Note: the PDK is modified. The flow below ran on ASAP7 with modified .lib files, in which the cells' delays, pin capacitances and power were randomly rescaled. The results are therefore not those of the original ASAP7. The other PDK files (.lef, .gds, wire RC) are unchanged.

$ cat config.mk
export PLATFORM = asap7
export DESIGN_NAME = multi_debouncer_flat
export DESIGN_NICKNAME = d
export VERILOG_FILES = /design/src/rtl/multi_debouncer_pkg.sv /design/src/rtl/multi_debouncer_if.sv /design/src/rtl/multi_debouncer_channel.sv /design/src/rtl/multi_debouncer.sv /design/src/flat_wrapper.sv
export SDC_FILE = /design/constraint.sdc
export NUM_CORES = 1
export LEC_CHECK = 0
export BUFFER_PORTS_ARGS = -buffer_cell BUFx2_ASAP7_75t_R
export CAP_MARGIN = 20
export CORE_MARGIN = 1.5
export CORE_UTILIZATION = 40
export CORNER = TC
export DETAILED_ROUTE_END_ITERATION = 8
export PLACE_DENSITY = 0.67
export SLEW_MARGIN = 20
export SYNTH_ARGS = -nofsm -noshare
export SYNTH_HDL_FRONTEND = slang
export SYNTH_SLANG_ARGS = --single-unit
export TC_NLDM_LIB_FILES = /design/modified/asap7sc7p5t_AO_RVT_TT_nldm_211120.lib /design/modified/asap7sc7p5t_INVBUF_RVT_TT_nldm_220122.lib /design/modified/asap7sc7p5t_OA_RVT_TT_nldm_211120.lib /design/modified/asap7sc7p5t_SIMPLE_RVT_TT_nldm_211120.lib /design/modified/asap7sc7p5t_SEQ_RVT_TT_nldm_220123.lib
$ cat constraint.sdc
# times in ps, capacitances in fF
create_clock -name clk -period 1090 [get_ports clk]
set_clock_uncertainty 20 [all_clocks]
set_input_delay 218 -clock clk [delete_from_list [all_inputs] [get_ports clk]]
set_output_delay 218 -clock clk [all_outputs]
set_load 0.5 [all_outputs]
$ cat src/rtl/multi_debouncer_pkg.sv
// Shared defaults and parameter sanity check for the multi-channel hysteresis debouncer.
package multi_debouncer_pkg;

  localparam int unsigned DEB_CHANNELS    = 4;
  localparam int unsigned DEB_CNT_BITS    = 8;
  localparam int unsigned DEB_THRESH_HI   = 192;
  localparam int unsigned DEB_THRESH_LO   = 64;
  localparam int unsigned DEB_SYNC_STAGES = 2;

  function automatic bit deb_params_ok(input int unsigned cnt_bits, input int unsigned hi,
                                       input int unsigned lo, input int unsigned sync_stages,
                                       input int unsigned channels);
    longint cnt_max;
    cnt_max = (longint'(1) << cnt_bits) - longint'(1);
    return (lo < hi) && (longint'(hi) <= cnt_max) && (sync_stages >= 2) && (channels >= 1);
  endfunction

endpackage

$ cat src/rtl/multi_debouncer_if.sv
// Pad-side inputs and debounced outputs of the multi-channel debouncer.
interface multi_debouncer_if
  import multi_debouncer_pkg::*;
#(
  parameter int unsigned CHANNELS = DEB_CHANNELS
) ();

  logic                sample_en;
  logic [CHANNELS-1:0] din;
  logic [CHANNELS-1:0] level;
  logic [CHANNELS-1:0] rise_pulse;
  logic [CHANNELS-1:0] fall_pulse;
  logic                any_event;

  modport master (
    output sample_en,
    output din,
    input  level,
    input  rise_pulse,
    input  fall_pulse,
    input  any_event
  );

  modport slave (
    input  sample_en,
    input  din,
    output level,
    output rise_pulse,
    output fall_pulse,
    output any_event
  );

endinterface

$ cat src/rtl/multi_debouncer_channel.sv
// Single-bit debouncer: synchroniser, saturating hysteresis counter, level and edge pulses.
module debounce_channel
  import multi_debouncer_pkg::*;
#(
  parameter int unsigned CNT_BITS    = DEB_CNT_BITS,
  parameter int unsigned THRESH_HI   = DEB_THRESH_HI,
  parameter int unsigned THRESH_LO   = DEB_THRESH_LO,
  parameter int unsigned SYNC_STAGES = DEB_SYNC_STAGES
) (
  input  logic clk,
  input  logic rst_n,
  input  logic i_sample_en,
  input  logic i_din,
  output logic o_level,
  output logic o_rise,
  output logic o_fall,
  output logic o_rise_d,
  output logic o_fall_d
);

  localparam logic [CNT_BITS-1:0] CntMax   = {CNT_BITS{1'b1}};
  localparam logic [CNT_BITS-1:0] ThreshHi = CNT_BITS'(THRESH_HI);
  localparam logic [CNT_BITS-1:0] ThreshLo = CNT_BITS'(THRESH_LO);

  logic [SYNC_STAGES-1:0] r_sync;
  logic [CNT_BITS-1:0]    r_cnt;
  logic                   r_level;
  logic                   r_rise;
  logic                   r_fall;

  logic                   w_sync_out;
  logic [CNT_BITS-1:0]    w_cnt_d;
  logic                   w_level_d;
  logic                   w_rise_d;
  logic                   w_fall_d;

  assign w_sync_out = r_sync[SYNC_STAGES-1];

  // Thresholds are compared against the post-update count so level moves on the same edge.
  always_comb begin
    w_cnt_d   = r_cnt;
    w_level_d = r_level;
    w_rise_d  = 1'b0;
    w_fall_d  = 1'b0;
    if (i_sample_en) begin
      if (w_sync_out && (r_cnt != CntMax)) begin
        w_cnt_d = r_cnt + CNT_BITS'(1);
      end else if (!w_sync_out && (r_cnt != '0)) begin
        w_cnt_d = r_cnt - CNT_BITS'(1);
      end
      if (!r_level && (w_cnt_d >= ThreshHi)) begin
        w_level_d = 1'b1;
        w_rise_d  = 1'b1;
      end else if (r_level && (w_cnt_d <= ThreshLo)) begin
        w_level_d = 1'b0;
        w_fall_d  = 1'b1;
      end
    end
  end

  always_ff @(posedge clk or negedge rst_n) begin
    if (!rst_n) begin
      r_sync  <= '0;
      r_cnt   <= '0;
      r_level <= 1'b0;
      r_rise  <= 1'b0;
      r_fall  <= 1'b0;
    end else begin
      r_sync  <= {r_sync[SYNC_STAGES-2:0], i_din};
      r_cnt   <= w_cnt_d;
      r_level <= w_level_d;
      r_rise  <= w_rise_d;
      r_fall  <= w_fall_d;
    end
  end

  assign o_level  = r_level;
  assign o_rise   = r_rise;
  assign o_fall   = r_fall;
  assign o_rise_d = w_rise_d;
  assign o_fall_d = w_fall_d;

endmodule

$ cat src/rtl/multi_debouncer.sv
// N independent debounce channels plus a registered any-event flag aligned with the pulses.
module multi_debouncer
  import multi_debouncer_pkg::*;
#(
  parameter int unsigned CHANNELS    = DEB_CHANNELS,
  parameter int unsigned CNT_BITS    = DEB_CNT_BITS,
  parameter int unsigned THRESH_HI   = DEB_THRESH_HI,
  parameter int unsigned THRESH_LO   = DEB_THRESH_LO,
  parameter int unsigned SYNC_STAGES = DEB_SYNC_STAGES
) (
  input logic              clk,
  input logic              rst_n,
  multi_debouncer_if.slave deb_if
);

  if (!deb_params_ok(CNT_BITS, THRESH_HI, THRESH_LO, SYNC_STAGES, CHANNELS)) begin : g_bad_params
    $error("multi_debouncer: illegal parameter combination");
  end

  logic [CHANNELS-1:0] w_level;
  logic [CHANNELS-1:0] w_rise;
  logic [CHANNELS-1:0] w_fall;
  logic [CHANNELS-1:0] w_rise_d;
  logic [CHANNELS-1:0] w_fall_d;
  logic                r_any_event;

  for (genvar g = 0; g < CHANNELS; g++) begin : g_chan
    debounce_channel #(
      .CNT_BITS    (CNT_BITS),
      .THRESH_HI   (THRESH_HI),
      .THRESH_LO   (THRESH_LO),
      .SYNC_STAGES (SYNC_STAGES)
    ) u_chan (
      .clk         (clk),
      .rst_n       (rst_n),
      .i_sample_en (deb_if.sample_en),
      .i_din       (deb_if.din[g]),
      .o_level     (w_level[g]),
      .o_rise      (w_rise[g]),
      .o_fall      (w_fall[g]),
      .o_rise_d    (w_rise_d[g]),
      .o_fall_d    (w_fall_d[g])
    );
  end

  // Built from the pulse next-values so it lands in the same cycle as the pulses.
  always_ff @(posedge clk or negedge rst_n) begin
    if (!rst_n) begin
      r_any_event <= 1'b0;
    end else begin
      r_any_event <= |(w_rise_d | w_fall_d);
    end
  end

  assign deb_if.level      = w_level;
  assign deb_if.rise_pulse = w_rise;
  assign deb_if.fall_pulse = w_fall;
  assign deb_if.any_event  = r_any_event;

endmodule

$ cat src/flat_wrapper.sv
// flat-port wrapper written by rule: the top's interface ports become plain ports
module multi_debouncer_flat import multi_debouncer_pkg::*;
#(
  parameter int unsigned CHANNELS    = DEB_CHANNELS,
  parameter int unsigned CNT_BITS    = DEB_CNT_BITS,
  parameter int unsigned THRESH_HI   = DEB_THRESH_HI,
  parameter int unsigned THRESH_LO   = DEB_THRESH_LO,
  parameter int unsigned SYNC_STAGES = DEB_SYNC_STAGES
)
  (clk, rst_n, deb_if_sample_en, deb_if_din, deb_if_level, deb_if_rise_pulse, deb_if_fall_pulse, deb_if_any_event);
  multi_debouncer_if #(.CHANNELS(CHANNELS)) deb_if_i ();
  input logic clk;
  input logic rst_n;
  input wire logic [$bits(deb_if_i.sample_en)-1:0] deb_if_sample_en;
  input wire logic [$bits(deb_if_i.din)-1:0] deb_if_din;
  output wire logic [$bits(deb_if_i.level)-1:0] deb_if_level;
  output wire logic [$bits(deb_if_i.rise_pulse)-1:0] deb_if_rise_pulse;
  output wire logic [$bits(deb_if_i.fall_pulse)-1:0] deb_if_fall_pulse;
  output wire logic [$bits(deb_if_i.any_event)-1:0] deb_if_any_event;
  assign deb_if_i.sample_en = deb_if_sample_en;
  assign deb_if_i.din = deb_if_din;
  assign deb_if_level = deb_if_i.level;
  assign deb_if_rise_pulse = deb_if_i.rise_pulse;
  assign deb_if_fall_pulse = deb_if_i.fall_pulse;
  assign deb_if_any_event = deb_if_i.any_event;
  multi_debouncer #(.CHANNELS(CHANNELS), .CNT_BITS(CNT_BITS), .THRESH_HI(THRESH_HI), .THRESH_LO(THRESH_LO), .SYNC_STAGES(SYNC_STAGES)) u_core (.clk(clk), .rst_n(rst_n), .deb_if(deb_if_i));
endmodule
$ cat asap7_excerpts/config.mk
# From asap7/config.mk (excerpt)
# The design's config.mk overrides what is set with ?=.
export DONT_USE_CELLS          = *x1p*_ASAP7* *xp*_ASAP7*
export DONT_USE_CELLS          += SDF* ICG*
export IO_PLACER_H             ?= M4
export IO_PLACER_V             ?= M5
export MIN_ROUTING_LAYER       ?= M2
export MIN_CLK_ROUTING_LAYER   ?= M4
export MAX_ROUTING_LAYER       ?= M7
$ cat asap7_excerpts/tech.lef
# From asap7/lef/asap7_tech_1x_201209.lef (excerpt)
LAYER M2
  TYPE ROUTING ;
  DIRECTION HORIZONTAL ;
  WIDTH 0.018 ;
  PITCH 0.045 0.036 ;
END M2
LAYER M3
  TYPE ROUTING ;
  DIRECTION VERTICAL ;
  PITCH 0.036 ;
  WIDTH 0.018 ;
END M3
LAYER M4
  TYPE ROUTING ;
  DIRECTION HORIZONTAL ;
  PITCH 0.048 ;
  WIDTH 0.024 ;
END M4
LAYER M5
  TYPE ROUTING ;
  DIRECTION VERTICAL ;
  PITCH 0.048 ;
  WIDTH 0.024 ;
END M5
LAYER M6
  TYPE ROUTING ;
  DIRECTION HORIZONTAL ;
  PITCH 0.064 ;
  WIDTH 0.032 ;
END M6
LAYER M7
  TYPE ROUTING ;
  DIRECTION VERTICAL ;
  PITCH 0.064 ;
  WIDTH 0.032 ;
  TYPE ROUTING ;
  DIRECTION VERTICAL ;
END M7
# From asap7/lef/asap7sc7p5t_28_R_1x_220121a.lef (excerpt)
SITE asap7sc7p5t
  CLASS CORE ;
  SIZE 0.054 BY 0.270 ;
END asap7sc7p5t
$ cat asap7_excerpts/setRC.tcl
# From asap7/setRC.tcl (excerpt)
# Resistance in kohm and capacitance in fF, per um of wire. Final timing uses extracted values instead.
set_layer_rc -layer M2 -resistance 4.62311E-02 -capacitance 1.84542E-01
set_layer_rc -layer M3 -resistance 3.63251E-02 -capacitance 1.53955E-01
set_layer_rc -layer M4 -resistance 2.03083E-02 -capacitance 1.89434E-01
set_layer_rc -layer M5 -resistance 1.93005E-02 -capacitance 1.71593E-01
set_layer_rc -layer M6 -resistance 1.18619E-02 -capacitance 1.76146E-01
set_layer_rc -layer M7 -resistance 1.25311E-02 -capacitance 1.47030E-01
set_wire_rc -signal -resistance 3.23151E-02 -capacitance 1.73323E-01
set_wire_rc -clock -resistance 5.13971E-02 -capacitance 1.44549E-01
$ cat asap7_excerpts/modified/cells.lib
/* Modified .lib (not the original ASAP7 values) */
/* Excerpt of the modified library that the flow read. It holds, for a selection of cell families,
   the type with the most instances after synthesis. Some cells of the worst setup path after layout
   are included. Delay tables are given for some arcs of that path, cut to the rows and columns near
   its slews and loads. Where several tables fit an arc's edges, the slowest sets its delay; tables
   that set no delay on this path are left out. The other tables are samples, cut to their first
   index points. Units and nominal conditions, the same in each file, are given once. Everything
   else is left out. */
/* /design/modified/asap7sc7p5t_AO_RVT_TT_nldm_211120.lib (modified) */
library (asap7sc7p5t_AO_RVT_TT_nldm_211120) {
  delay_model : table_lookup;
  capacitive_load_unit (1,ff);
  leakage_power_unit : "1pW";
  time_unit : "1ps";
  voltage_unit : "1V";
  nom_voltage : 0.7;
  lu_table_template (delay_template_7x7_x1) {
    variable_1 : input_net_transition;
    variable_2 : total_output_net_capacitance;
  }
  cell (AO21x1_ASAP7_75t_R) {
    area : 0.08748;
    leakage_power () {
      value : 83.7198;
    }
    pin (Y) {
      direction : output;
      function : "(A1 * A2) + (B)";
      max_capacitance : 46.08;
      timing () {
        related_pin : "A1";
        timing_sense : positive_unate;
        timing_type : combinational;
        cell_rise (delay_template_7x7_x1) {
          index_1 ("5, 10, 20");
          index_2 ("0.72, 1.44");
          values ( \
            "22.7185, 27.1775", \
            "24.228, 28.6849", \
            "27.0009, 31.4626" \
          );
        }
      }
    }
    pin (A1) {
      direction : input;
      capacitance : 0.461501;
    }
    pin (A2) {
      direction : input;
      capacitance : 0.473117;
    }
    pin (B) {
      direction : input;
      capacitance : 0.473712;
    }
  }
}
/* /design/modified/asap7sc7p5t_INVBUF_RVT_TT_nldm_220122.lib (modified) */
library (asap7sc7p5t_INVBUF_RVT_TT_nldm_211120) {
  lu_table_template (delay_template_7x7_x1) {
    variable_1 : input_net_transition;
    variable_2 : total_output_net_capacitance;
  }
  cell (BUFx2_ASAP7_75t_R) {
    area : 0.0729;
    leakage_power () {
      value : 132.333;
    }
    pin (Y) {
      direction : output;
      function : "A";
      max_capacitance : 92.16;
      timing () {
        related_pin : "A";
        timing_sense : positive_unate;
        timing_type : combinational;
        cell_rise (delay_template_7x7_x1) {
          index_1 ("5, 10, 20");
          index_2 ("1.44, 2.88, 5.76");
          values ( \
            "27.9367, 33.4064, 43.2626", \
            "30.8693, 36.224, 46.2609", \
            "36.1986, 41.5894, 51.4022" \
          );
        }
      }
    }
    pin (A) {
      direction : input;
      capacitance : 0.480851;
    }
  }
  cell (INVx1_ASAP7_75t_R) {
    area : 0.04374;
    leakage_power () {
      value : 31.2069;
    }
    pin (Y) {
      direction : output;
      function : "!A";
      max_capacitance : 46.08;
      timing () {
        related_pin : "A";
        timing_sense : negative_unate;
        timing_type : combinational;
        cell_rise (delay_template_7x7_x1) {
          index_1 ("5, 10");
          index_2 ("0.72, 1.44");
          values ( \
            "14.1597, 20.1746", \
            "17.8337, 23.8126" \
          );
        }
      }
    }
    pin (A) {
      direction : input;
      capacitance : 0.557935;
    }
  }
}
/* /design/modified/asap7sc7p5t_OA_RVT_TT_nldm_211120.lib (modified) */
library (asap7sc7p5t_OA_RVT_TT_nldm_211120) {
  lu_table_template (delay_template_7x7_x1) {
    variable_1 : input_net_transition;
    variable_2 : total_output_net_capacitance;
  }
  power_lut_template (power_template_7x7_x1) {
    variable_1 : input_transition_time;
    variable_2 : total_output_net_capacitance;
  }
  cell (OA211x2_ASAP7_75t_R) {
    area : 0.11664;
    pin (Y) {
      direction : output;
      function : "(A1 * B * C) + (A2 * B * C)";
      max_capacitance : 92.16;
      timing () {
        related_pin : "B";
        timing_sense : positive_unate;
        timing_type : combinational;
        when : "(A1 * A2 * C)";
        cell_fall (delay_template_7x7_x1) {
          index_1 ("40, 80");
          index_2 ("1.44, 2.88");
          values ( \
            "63.9553, 69.2751", \
            "82.6212, 88.0885" \
          );
        }
      }
    }
    pin (A1) {
      direction : input;
      capacitance : 0.522258;
    }
    pin (A2) {
      direction : input;
      capacitance : 0.553092;
    }
    pin (B) {
      direction : input;
      capacitance : 0.421379;
    }
    pin (C) {
      direction : input;
      capacitance : 0.432766;
    }
  }
  cell (OA21x2_ASAP7_75t_R) {
    area : 0.10206;
    leakage_power () {
      value : 87.1328;
    }
    pin (Y) {
      direction : output;
      function : "(A1 * B) + (A2 * B)";
      max_capacitance : 92.16;
      internal_power () {
        related_pin : "B";
        when : "(!A1 * A2)";
        rise_power (power_template_7x7_x1) {
          index_1 ("5, 10");
          index_2 ("1.44, 2.88, 5.76");
          values ( \
            "0.164767, 0.172729, 0.180807", \
            "0.161254, 0.168976, 0.177261" \
          );
        }
      }
    }
    pin (A1) {
      direction : input;
      capacitance : 0.593512;
    }
    pin (A2) {
      direction : input;
      capacitance : 0.625833;
    }
    pin (B) {
      direction : input;
      capacitance : 0.61274;
    }
  }
}
/* /design/modified/asap7sc7p5t_SIMPLE_RVT_TT_nldm_211120.lib (modified) */
library (asap7sc7p5t_SIMPLE_RVT_TT_nldm_211120) {
  lu_table_template (delay_template_7x7_x1) {
    variable_1 : input_net_transition;
    variable_2 : total_output_net_capacitance;
  }
  power_lut_template (power_template_7x7_x1) {
    variable_1 : input_transition_time;
    variable_2 : total_output_net_capacitance;
  }
  cell (AND3x1_ASAP7_75t_R) {
    area : 0.08748;
    leakage_power () {
      value : 97.7372;
    }
    pin (Y) {
      direction : output;
      function : "(A * B * C)";
      max_capacitance : 46.08;
    }
    pin (A) {
      direction : input;
      capacitance : 0.477702;
    }
    pin (B) {
      direction : input;
      capacitance : 0.447942;
    }
    pin (C) {
      direction : input;
      capacitance : 0.447355;
    }
  }
  cell (AND4x1_ASAP7_75t_R) {
    area : 0.10206;
    pin (Y) {
      direction : output;
      function : "(A * B * C * D)";
      max_capacitance : 46.08;
      timing () {
        related_pin : "C";
        timing_sense : positive_unate;
        timing_type : combinational;
        cell_fall (delay_template_7x7_x1) {
          index_1 ("20, 40");
          index_2 ("0.72, 1.44, 2.88, 5.76");
          values ( \
            "40.5553, 45.8351, 55.4584, 73.9348", \
            "51.474, 56.9318, 66.7093, 85.2552" \
          );
        }
      }
    }
    pin (A) {
      direction : input;
      capacitance : 0.481642;
    }
    pin (B) {
      direction : input;
      capacitance : 0.447542;
    }
    pin (C) {
      direction : input;
      capacitance : 0.444936;
    }
    pin (D) {
      direction : input;
      capacitance : 0.459901;
    }
  }
  cell (NAND2x1_ASAP7_75t_R) {
    area : 0.08748;
    leakage_power () {
      value : 42.8807;
    }
    pin (Y) {
      direction : output;
      function : "(!A) + (!B)";
      max_capacitance : 46.08;
      timing () {
        related_pin : "A";
        timing_sense : negative_unate;
        timing_type : combinational;
        cell_rise (delay_template_7x7_x1) {
          index_1 ("5, 10, 20");
          index_2 ("0.72, 1.44");
          values ( \
            "11.9337, 15.3425", \
            "13.9064, 17.4271", \
            "18.1133, 21.5677" \
          );
        }
      }
    }
    pin (A) {
      direction : input;
      capacitance : 1.02979;
    }
    pin (B) {
      direction : input;
      capacitance : 1.02994;
    }
  }
  cell (NOR2x1_ASAP7_75t_R) {
    area : 0.08748;
    leakage_power () {
      value : 67.2915;
    }
    pin (Y) {
      direction : output;
      function : "(!A * !B)";
      max_capacitance : 46.08;
      timing () {
        related_pin : "A";
        timing_sense : negative_unate;
        timing_type : combinational;
        cell_rise (delay_template_7x7_x1) {
          index_1 ("5, 10");
          index_2 ("0.72, 1.44, 2.88");
          values ( \
            "11.2054, 14.5927, 21.2658", \
            "13.0207, 16.4348, 23.1426" \
          );
        }
      }
    }
    pin (A) {
      direction : input;
      capacitance : 1.02139;
    }
    pin (B) {
      direction : input;
      capacitance : 1.03752;
    }
  }
  cell (OR3x1_ASAP7_75t_R) {
    area : 0.08748;
    pin (Y) {
      direction : output;
      function : "(A) + (B) + (C)";
      max_capacitance : 46.08;
      timing () {
        related_pin : "C";
        timing_sense : positive_unate;
        timing_type : combinational;
        cell_fall (delay_template_7x7_x1) {
          index_1 ("40, 80");
          index_2 ("1.44, 2.88");
          values ( \
            "76.9552, 88.8884", \
            "87.8246, 100.172" \
          );
        }
      }
    }
    pin (A) {
      direction : input;
      capacitance : 0.532358;
    }
    pin (B) {
      direction : input;
      capacitance : 0.497756;
    }
    pin (C) {
      direction : input;
      capacitance : 0.498013;
    }
  }
  cell (OR4x1_ASAP7_75t_R) {
    area : 0.10206;
    leakage_power () {
      value : 45.3017;
    }
    pin (Y) {
      direction : output;
      function : "(A) + (B) + (C) + (D)";
      max_capacitance : 46.08;
      timing () {
        related_pin : "C";
        timing_sense : positive_unate;
        timing_type : combinational;
        cell_fall (delay_template_7x7_x1) {
          index_1 ("20, 40");
          index_2 ("0.72, 1.44");
          values ( \
            "78.0874, 86.2592", \
            "85.804, 93.9496" \
          );
        }
      }
      timing () {
        related_pin : "D";
        timing_sense : positive_unate;
        timing_type : combinational;
        cell_fall (delay_template_7x7_x1) {
          index_1 ("40, 80");
          index_2 ("1.44, 2.88");
          values ( \
            "94.0568, 107.184", \
            "104.105, 117.753" \
          );
        }
      }
    }
    pin (A) {
      direction : input;
      capacitance : 0.536558;
    }
    pin (B) {
      direction : input;
      capacitance : 0.496669;
    }
    pin (C) {
      direction : input;
      capacitance : 0.492999;
    }
    pin (D) {
      direction : input;
      capacitance : 0.510509;
    }
  }
  cell (OR4x2_ASAP7_75t_R) {
    area : 0.11664;
    pin (Y) {
      direction : output;
      function : "(A) + (B) + (C) + (D)";
      max_capacitance : 92.16;
      timing () {
        related_pin : "A";
        timing_sense : positive_unate;
        timing_type : combinational;
        cell_fall (delay_template_7x7_x1) {
          index_1 ("80, 160");
          index_2 ("2.88, 5.76");
          values ( \
            "129.507, 144.297", \
            "160.991, 176.172" \
          );
        }
      }
    }
    pin (A) {
      direction : input;
      capacitance : 0.534827;
    }
    pin (B) {
      direction : input;
      capacitance : 0.496419;
    }
    pin (C) {
      direction : input;
      capacitance : 0.493492;
    }
    pin (D) {
      direction : input;
      capacitance : 0.509164;
    }
  }
  cell (TIEHIx1_ASAP7_75t_R) {
    area : 0.04374;
    leakage_power () {
      value : 0.499795;
    }
    pin (H) {
      direction : output;
      function : "1";
    }
  }
  cell (XNOR2x2_ASAP7_75t_R) {
    area : 0.16038;
    leakage_power () {
      value : 172.672;
    }
    pin (Y) {
      direction : output;
      function : "(A * B) + (!A * !B)";
      max_capacitance : 92.16;
      timing () {
        related_pin : "A";
        timing_sense : positive_unate;
        timing_type : combinational;
        when : "B";
        cell_rise (delay_template_7x7_x1) {
          index_1 ("5, 10, 20");
          index_2 ("1.44, 2.88");
          values ( \
            "25.9192, 30.2934", \
            "27.2858, 31.6594", \
            "29.9467, 34.3058" \
          );
        }
      }
      internal_power () {
        related_pin : "B";
        when : "!A";
        rise_power (power_template_7x7_x1) {
          index_1 ("5, 10, 20");
          index_2 ("1.44, 2.88");
          values ( \
            "0.651289, 0.661714", \
            "0.646024, 0.656016", \
            "0.63827, 0.648262" \
          );
        }
      }
    }
    pin (A) {
      direction : input;
      capacitance : 0.700312;
    }
    pin (B) {
      direction : input;
      capacitance : 0.677051;
    }
  }
}
/* /design/modified/asap7sc7p5t_SEQ_RVT_TT_nldm_220123.lib (modified) */
library (asap7sc7p5t_SEQ_RVT_TT_nldm_220123) {
  lu_table_template (delay_template_7x7) {
    variable_1 : input_net_transition;
    variable_2 : total_output_net_capacitance;
  }
  power_lut_template (passive_power_template_7x1) {
    variable_1 : input_transition_time;
  }
  cell (DFFASRHQNx1_ASAP7_75t_R) {
    area : 0.37908;
    leakage_power () {
      value : 126.964;
    }
    pin (QN) {
      direction : output;
      function : "IQN";
      max_capacitance : 46.08;
      timing () {
        related_pin : "CLK";
        timing_sense : non_unate;
        timing_type : rising_edge;
        cell_fall (delay_template_7x7) {
          index_1 ("40, 80, 160");
          index_2 ("2.88, 5.76, 11.52");
          values ( \
            "100.586, 117.918, 145.829", \
            "111.191, 128.528, 156.443", \
            "125.652, 142.989, 170.881" \
          );
        }
      }
    }
    pin (CLK) {
      direction : input;
      capacitance : 0.490673;
      internal_power () {
        when : "(!D * !RESETN * !SETN * !QN)";
        rise_power (passive_power_template_7x1) {
          index_1 ("5, 10, 20");
          values ( \
            "0.275024, 0.272031, 0.267005" \
          );
        }
      }
    }
    pin (D) {
      direction : input;
      capacitance : 0.59538;
    }
    pin (RESETN) {
      direction : input;
      capacitance : 0.784177;
    }
    pin (SETN) {
      direction : input;
      capacitance : 1.14422;
    }
    ff (IQN,IQNN) {
      clear : "!SETN";
      clocked_on : "CLK";
      next_state : "!D";
      preset : "!RESETN";
    }
  }
}
Results with the modified .lib:
# Cells and area after synthesis, for the excerpt's cell types
# synth_cells_by_type
lib_cell	n	total_area_um2
INVx1	55	2.406
DFFASRHQNx1	53	20.091
BUFx2	31	2.260
OA21x2	28	2.858
AND3x1	27	2.362
NAND2x1	27	2.362
XNOR2x2	22	3.528
OR4x1	17	1.735
AO21x1	16	1.400
AND4x1	13	1.327
OA211x2	12	1.400
NOR2x1	11	0.962
OR3x1	8	0.700
OR4x2	1	0.117
TIEHIx1	1	0.044
types not in the excerpt (21)	84	10.104
all cells	406	53.654

# Worst setup path after layout, arc by arc
# With extracted wires. A load is pins plus wire; the timer also models wire resistance, so a delay can differ from the table's value at that load.
# layout_path_start
kind	reg-to-reg
launch_clock_arrival_ps	99.7
# layout_arcs
lib_cell	arc	edges	wire_delay_in_ps	input_slew_ps	output_load_fF	cell_delay_ps
DFFASRHQNx1	CLK to QN	rise to fall	0.0	47.9	7.14	126.4
OR4x2	A to Y	fall to fall	0.9	87.3	3.04	133.1
OR3x1	C to Y	fall to fall	0.2	48.9	1.84	82.7
OR4x1	D to Y	fall to fall	0.1	42.9	1.72	97.3
OA211x2	B to Y	fall to fall	0.1	45.8	1.70	67.6
AND4x1	C to Y	fall to fall	0.1	21.8	1.86	49.6
OR4x1	C to Y	fall to fall	0.1	33.7	0.59	81.9
OR5x1	E to Y	fall to fall	0.0	26.1	0.62	97.6
# layout_capture
arrival_ps	837.3
required_time_ps	1165.9
slack_ps	328.6

Results with the modified .lib:
==> reports/qor.txt <==
RUN STATUS
-------------------------------------------------------------------------------------------------
Run status                                                                           complete, no violations

WORST SETUP PATH
-------------------------------------------------------------------------------------------------
Largest delay share family, worst path                                               simple AND/OR/NAND/NOR gates
Sort of element at the end of the critical path                                          register
Worst Path Buf+Inv                                                                              0
Sort of element at the start of the critical path                                        register
Data required time at the worst endpoint                                                  1166 ps
Worst path cell trace                                                                OR4x2 > OR3x1 > OR4x1 > OA211x2 > AND4x1 > OR4x1 > OR5x1
Endpoint arrival time on the critical path                                                 837 ps
Category of the critical setup timing path                                                reg2reg
Crit path largest cell delay                                                               133 ps
Cell seen most often among critical-path stages                                             OR4x1
Slowest CP cell                                                                             OR4x2
CP Max Fanout                                                                                  10

HOLD PATH
-------------------------------------------------------------------------------------------------
Class of the tightest hold or removal check                                               reg2reg

DIE
-------------------------------------------------------------------------------------------------
Initial standard-cell utilization of the core                                               40.9%
Die Span Y                                                                           14.6 microns
Horizontal extent of the die                                                         14.6 microns
Std cell rows                                                                                  42
DIE AREA                                                                                213 sq um
Top-level port count                                                                           20
Core Area                                                                               131 sq um

POWER AND IR DROP
-------------------------------------------------------------------------------------------------
Leakage                                                                                 0.0254 uW
Power Dens Cells                                                                     4550 mW/mm^2
Highest ir drop seen on vdd                                                               1.15 mV

CLOCKING
-------------------------------------------------------------------------------------------------
Clock slew at reported path FFs                                                             48 ps
Clk sinks                                                                                      53
Clock tree from TritonCTS                                                                   built
Clock latency on the worst-skew pair                                                       100 ps
Post-CTS Hold Fix Bufs                                                                          0
Buffer levels on the longest clock path                                                         2
PostCTS Resize Cnt                                                                              0
Count of buffers added by post-CTS timing repair for setup                                      0
Number of H-tree branching levels                                                               2
Number of buffers inserted during clock tree synthesis                                          5
Root Driver                                                                                 BUFx4

SYNTHESIS
-------------------------------------------------------------------------------------------------
Summed instance area of the synthesized netlist                                        53.7 sq um
Number of distinct library cell variants in the gate-level netlist after synthesis             36
Most frequent cells after synthesis                                                  55 x INVx1, 53 x DFFASRHQNx1, 31 x BUFx2
Largest cells by area after synthesis                                                DFFASRHQNx1 37%, XNOR2x2 6.6%, OA21x2 5.3%
Post-synthesis instance total                                                                 406
Synthesis warning total                                                                         1
Leading cell type by number of instances after synthesis                                    INVx1
Post-synth top area share                                                                   37.4%
Async SR Flop Fraction                                                                       100%
Post-Syn Area per Cell                                                                0.132 sq um
Top cell type by total area after synthesis                                           DFFASRHQNx1
Sequential area share after synthesis                                                       37.4%
Top_reg_cell synth                                                                    DFFASRHQNx1
Number of flip-flops and latches in the synthesized netlist                                    53

DETAILED ROUTING
-------------------------------------------------------------------------------------------------
Average wire per standard cell                                                       1.61 microns
Post-DR vias/cell                                                                            6.79
Total vias in the final route                                                                3600
Residual antenna-violating net count after detailed routing                                     0
Length of the first detailed-routing pass in iterations                                         4
Initial DRC count                                                                              89
Total Routed Length                                                                   854 microns
Number of design rule violations left after detail routing                                      0

STA
-------------------------------------------------------------------------------------------------
Unrepaired setup endpoints after global routing                                             false
Setup total negative slack                                                                   0 ps
Final-report setup violation count                                                              0
Pin slew with the least headroom to its limit                                              188 ps
Final worst path period share                                                               69.9%
Count of final max-slew check failures                                                          0
Final hold vios                                                                                 0
Relative slew slack                                                                         41.3%
Post-layout minimum cycle time                                                             761 ps
Upper clock frequency limit                                                              1.31 GHz
Hold WS                                                                                   48.0 ps

LAYOUT
-------------------------------------------------------------------------------------------------
Total Nets Final                                                                              452
Number of antenna repair diodes                                                                 0
Syn-to-layout area delta                                                                    6.66%
Final design instance area without fill                                                57.2 sq um
Fraction of final layout cells sized beyond drive strength 1                                27.6%
Number of inserted filler cells in the final layout                                           648
Share of the core filled with cells                                                         43.7%

GLOBAL ROUTE
-------------------------------------------------------------------------------------------------
Remaining global-route overflow                                                                 0
Global-route wire length before repair                                               1420 microns
Number of global-route vias before repair                                                    3216
Largest net degree at the start of global routing                                              39
Overall track demand over capacity in global routing                                        4.88%

PLACE
-------------------------------------------------------------------------------------------------
Port Buffers                                                                                   19
Total half-perimeter wirelength after legalization and detailed placement             627 microns
Routability Congestion                                                                      0.542
Placed Area                                                                            56.4 sq um

FLOW RUN
-------------------------------------------------------------------------------------------------
Max-cap violation count                                                                         0

## layer usage
layer	vias up	global-route usage [%]	part of all wire (%)	routed length (microns)
M4	22	0.968	6.7	57
M7	-	0	0	0
M2	1998	11.3	41	348
M6	0	0	0	0
M3	179	10.0	50	425
M1	1401	-	-	-
M5	0	1.43	2.7	23
## placed cells by master (no fill, tap or decap), types with 2 or more instances in the layout
master       instances
AOI22x1              2
AO21x1              16
TIEHIx1             53
NOR2x1              11
OR4x1               17
DFFASRHQNx1         53
INVx1               55
XNOR2x2             22
AO221x1              4
NAND2x1             27
OA21x2              28
AO32x1               6
NOR3x1               4
AND3x1              27
NAND3x1              2
AND2x2              20
BUFx3                3
AND4x1              13
BUFx4                6
OR2x2                3
OA211x2             12
AND4x2               2
AOI21x1             13
OR5x1                4
AND5x1               3
BUFx2               18
OR3x1                8
OAI21x1              4
## final cells by class
cell class,count,area (sq um),area share [%]
clock buffer,7,0.729,1.27
clock inverter,1,0.0875,0.153
inverter,55,2.41,4.20
multi-input combinational,255,27.4,47.9
sequential,53,20.1,35.1
tap,84,2.45,4.28
tie,53,2.32,4.05
timing repair buffer,22,1.72,3.01
## sequential cells by signal (all words and copies together), names as in the netlist
name,flops
u_core.g_chan.u_chan.r_cnt,32
u_core.g_chan.u_chan.o_rise,4
u_core.g_chan.u_chan.o_level,4
u_core.deb_if.any_event,1
u_core.g_chan.u_chan.r_sync,8
u_core.g_chan.u_chan.o_fall,4
## worst paths after layout
check	start	endpoint	slack [ps]	depth (start not counted)
setup / recovery	u_core.g_chan[0].u_chan.r_cnt[0]$_DFFE_PN0P_	u_core.deb_if.any_event$_DFF_PN0_	329	7
hold / removal	u_core.g_chan[2].u_chan.r_sync[0]$_DFF_PN0_	u_core.g_chan[2].u_chan.r_sync[1]$_DFF_PN0_	48	1
setup reg to reg	u_core.g_chan[0].u_chan.r_cnt[0]$_DFFE_PN0P_	u_core.deb_if.any_event$_DFF_PN0_	329	7
hold reg to reg	u_core.g_chan[2].u_chan.r_sync[0]$_DFF_PN0_	u_core.g_chan[2].u_chan.r_sync[1]$_DFF_PN0_	48	1
max in group asynchronous	rst_n	u_core.g_chan[1].u_chan.r_cnt[2]$_DFFE_PN0P_	802	2
min in group asynchronous	rst_n	u_core.g_chan[3].u_chan.r_cnt[3]$_DFFE_PN0P_	93	1
## through the flow
step | cells | total power (uW) | setup slack, ps
after detailed placement | 522 | 229 | 341
after floorplan | 458 | 230 | 321
after global placement | 522 | 227 | 347
after CTS | 530 | 260 | 331
after global routing | 530 | 270 | 309
final | 530 | 260 | 329
## cell families (layout without fill, tap and decap cells)
kind of cell	after synthesis	after routing	share of synthesized area (%)
AND/OR/NAND/NOR	143	143	25.9
buffers and inverters	97	85	11.4
AO/OA/AOI/OAI	89	89	18.4
flip-flops	53	53	37.4
XOR/XNOR	23	23	6.88
other	1	53	0.0815
## power by group
| part | internal [uW] | switching, uW | total (uW) |
|---|---|---|---|
| Combinational | 74.9 | 43.5 | 118 |
| Clock | 14.3 | 18.6 | 32.9 |
| Sequential | 77.1 | 31.8 | 109 |
No activity file was read; power rests on OpenSTA's default activity.
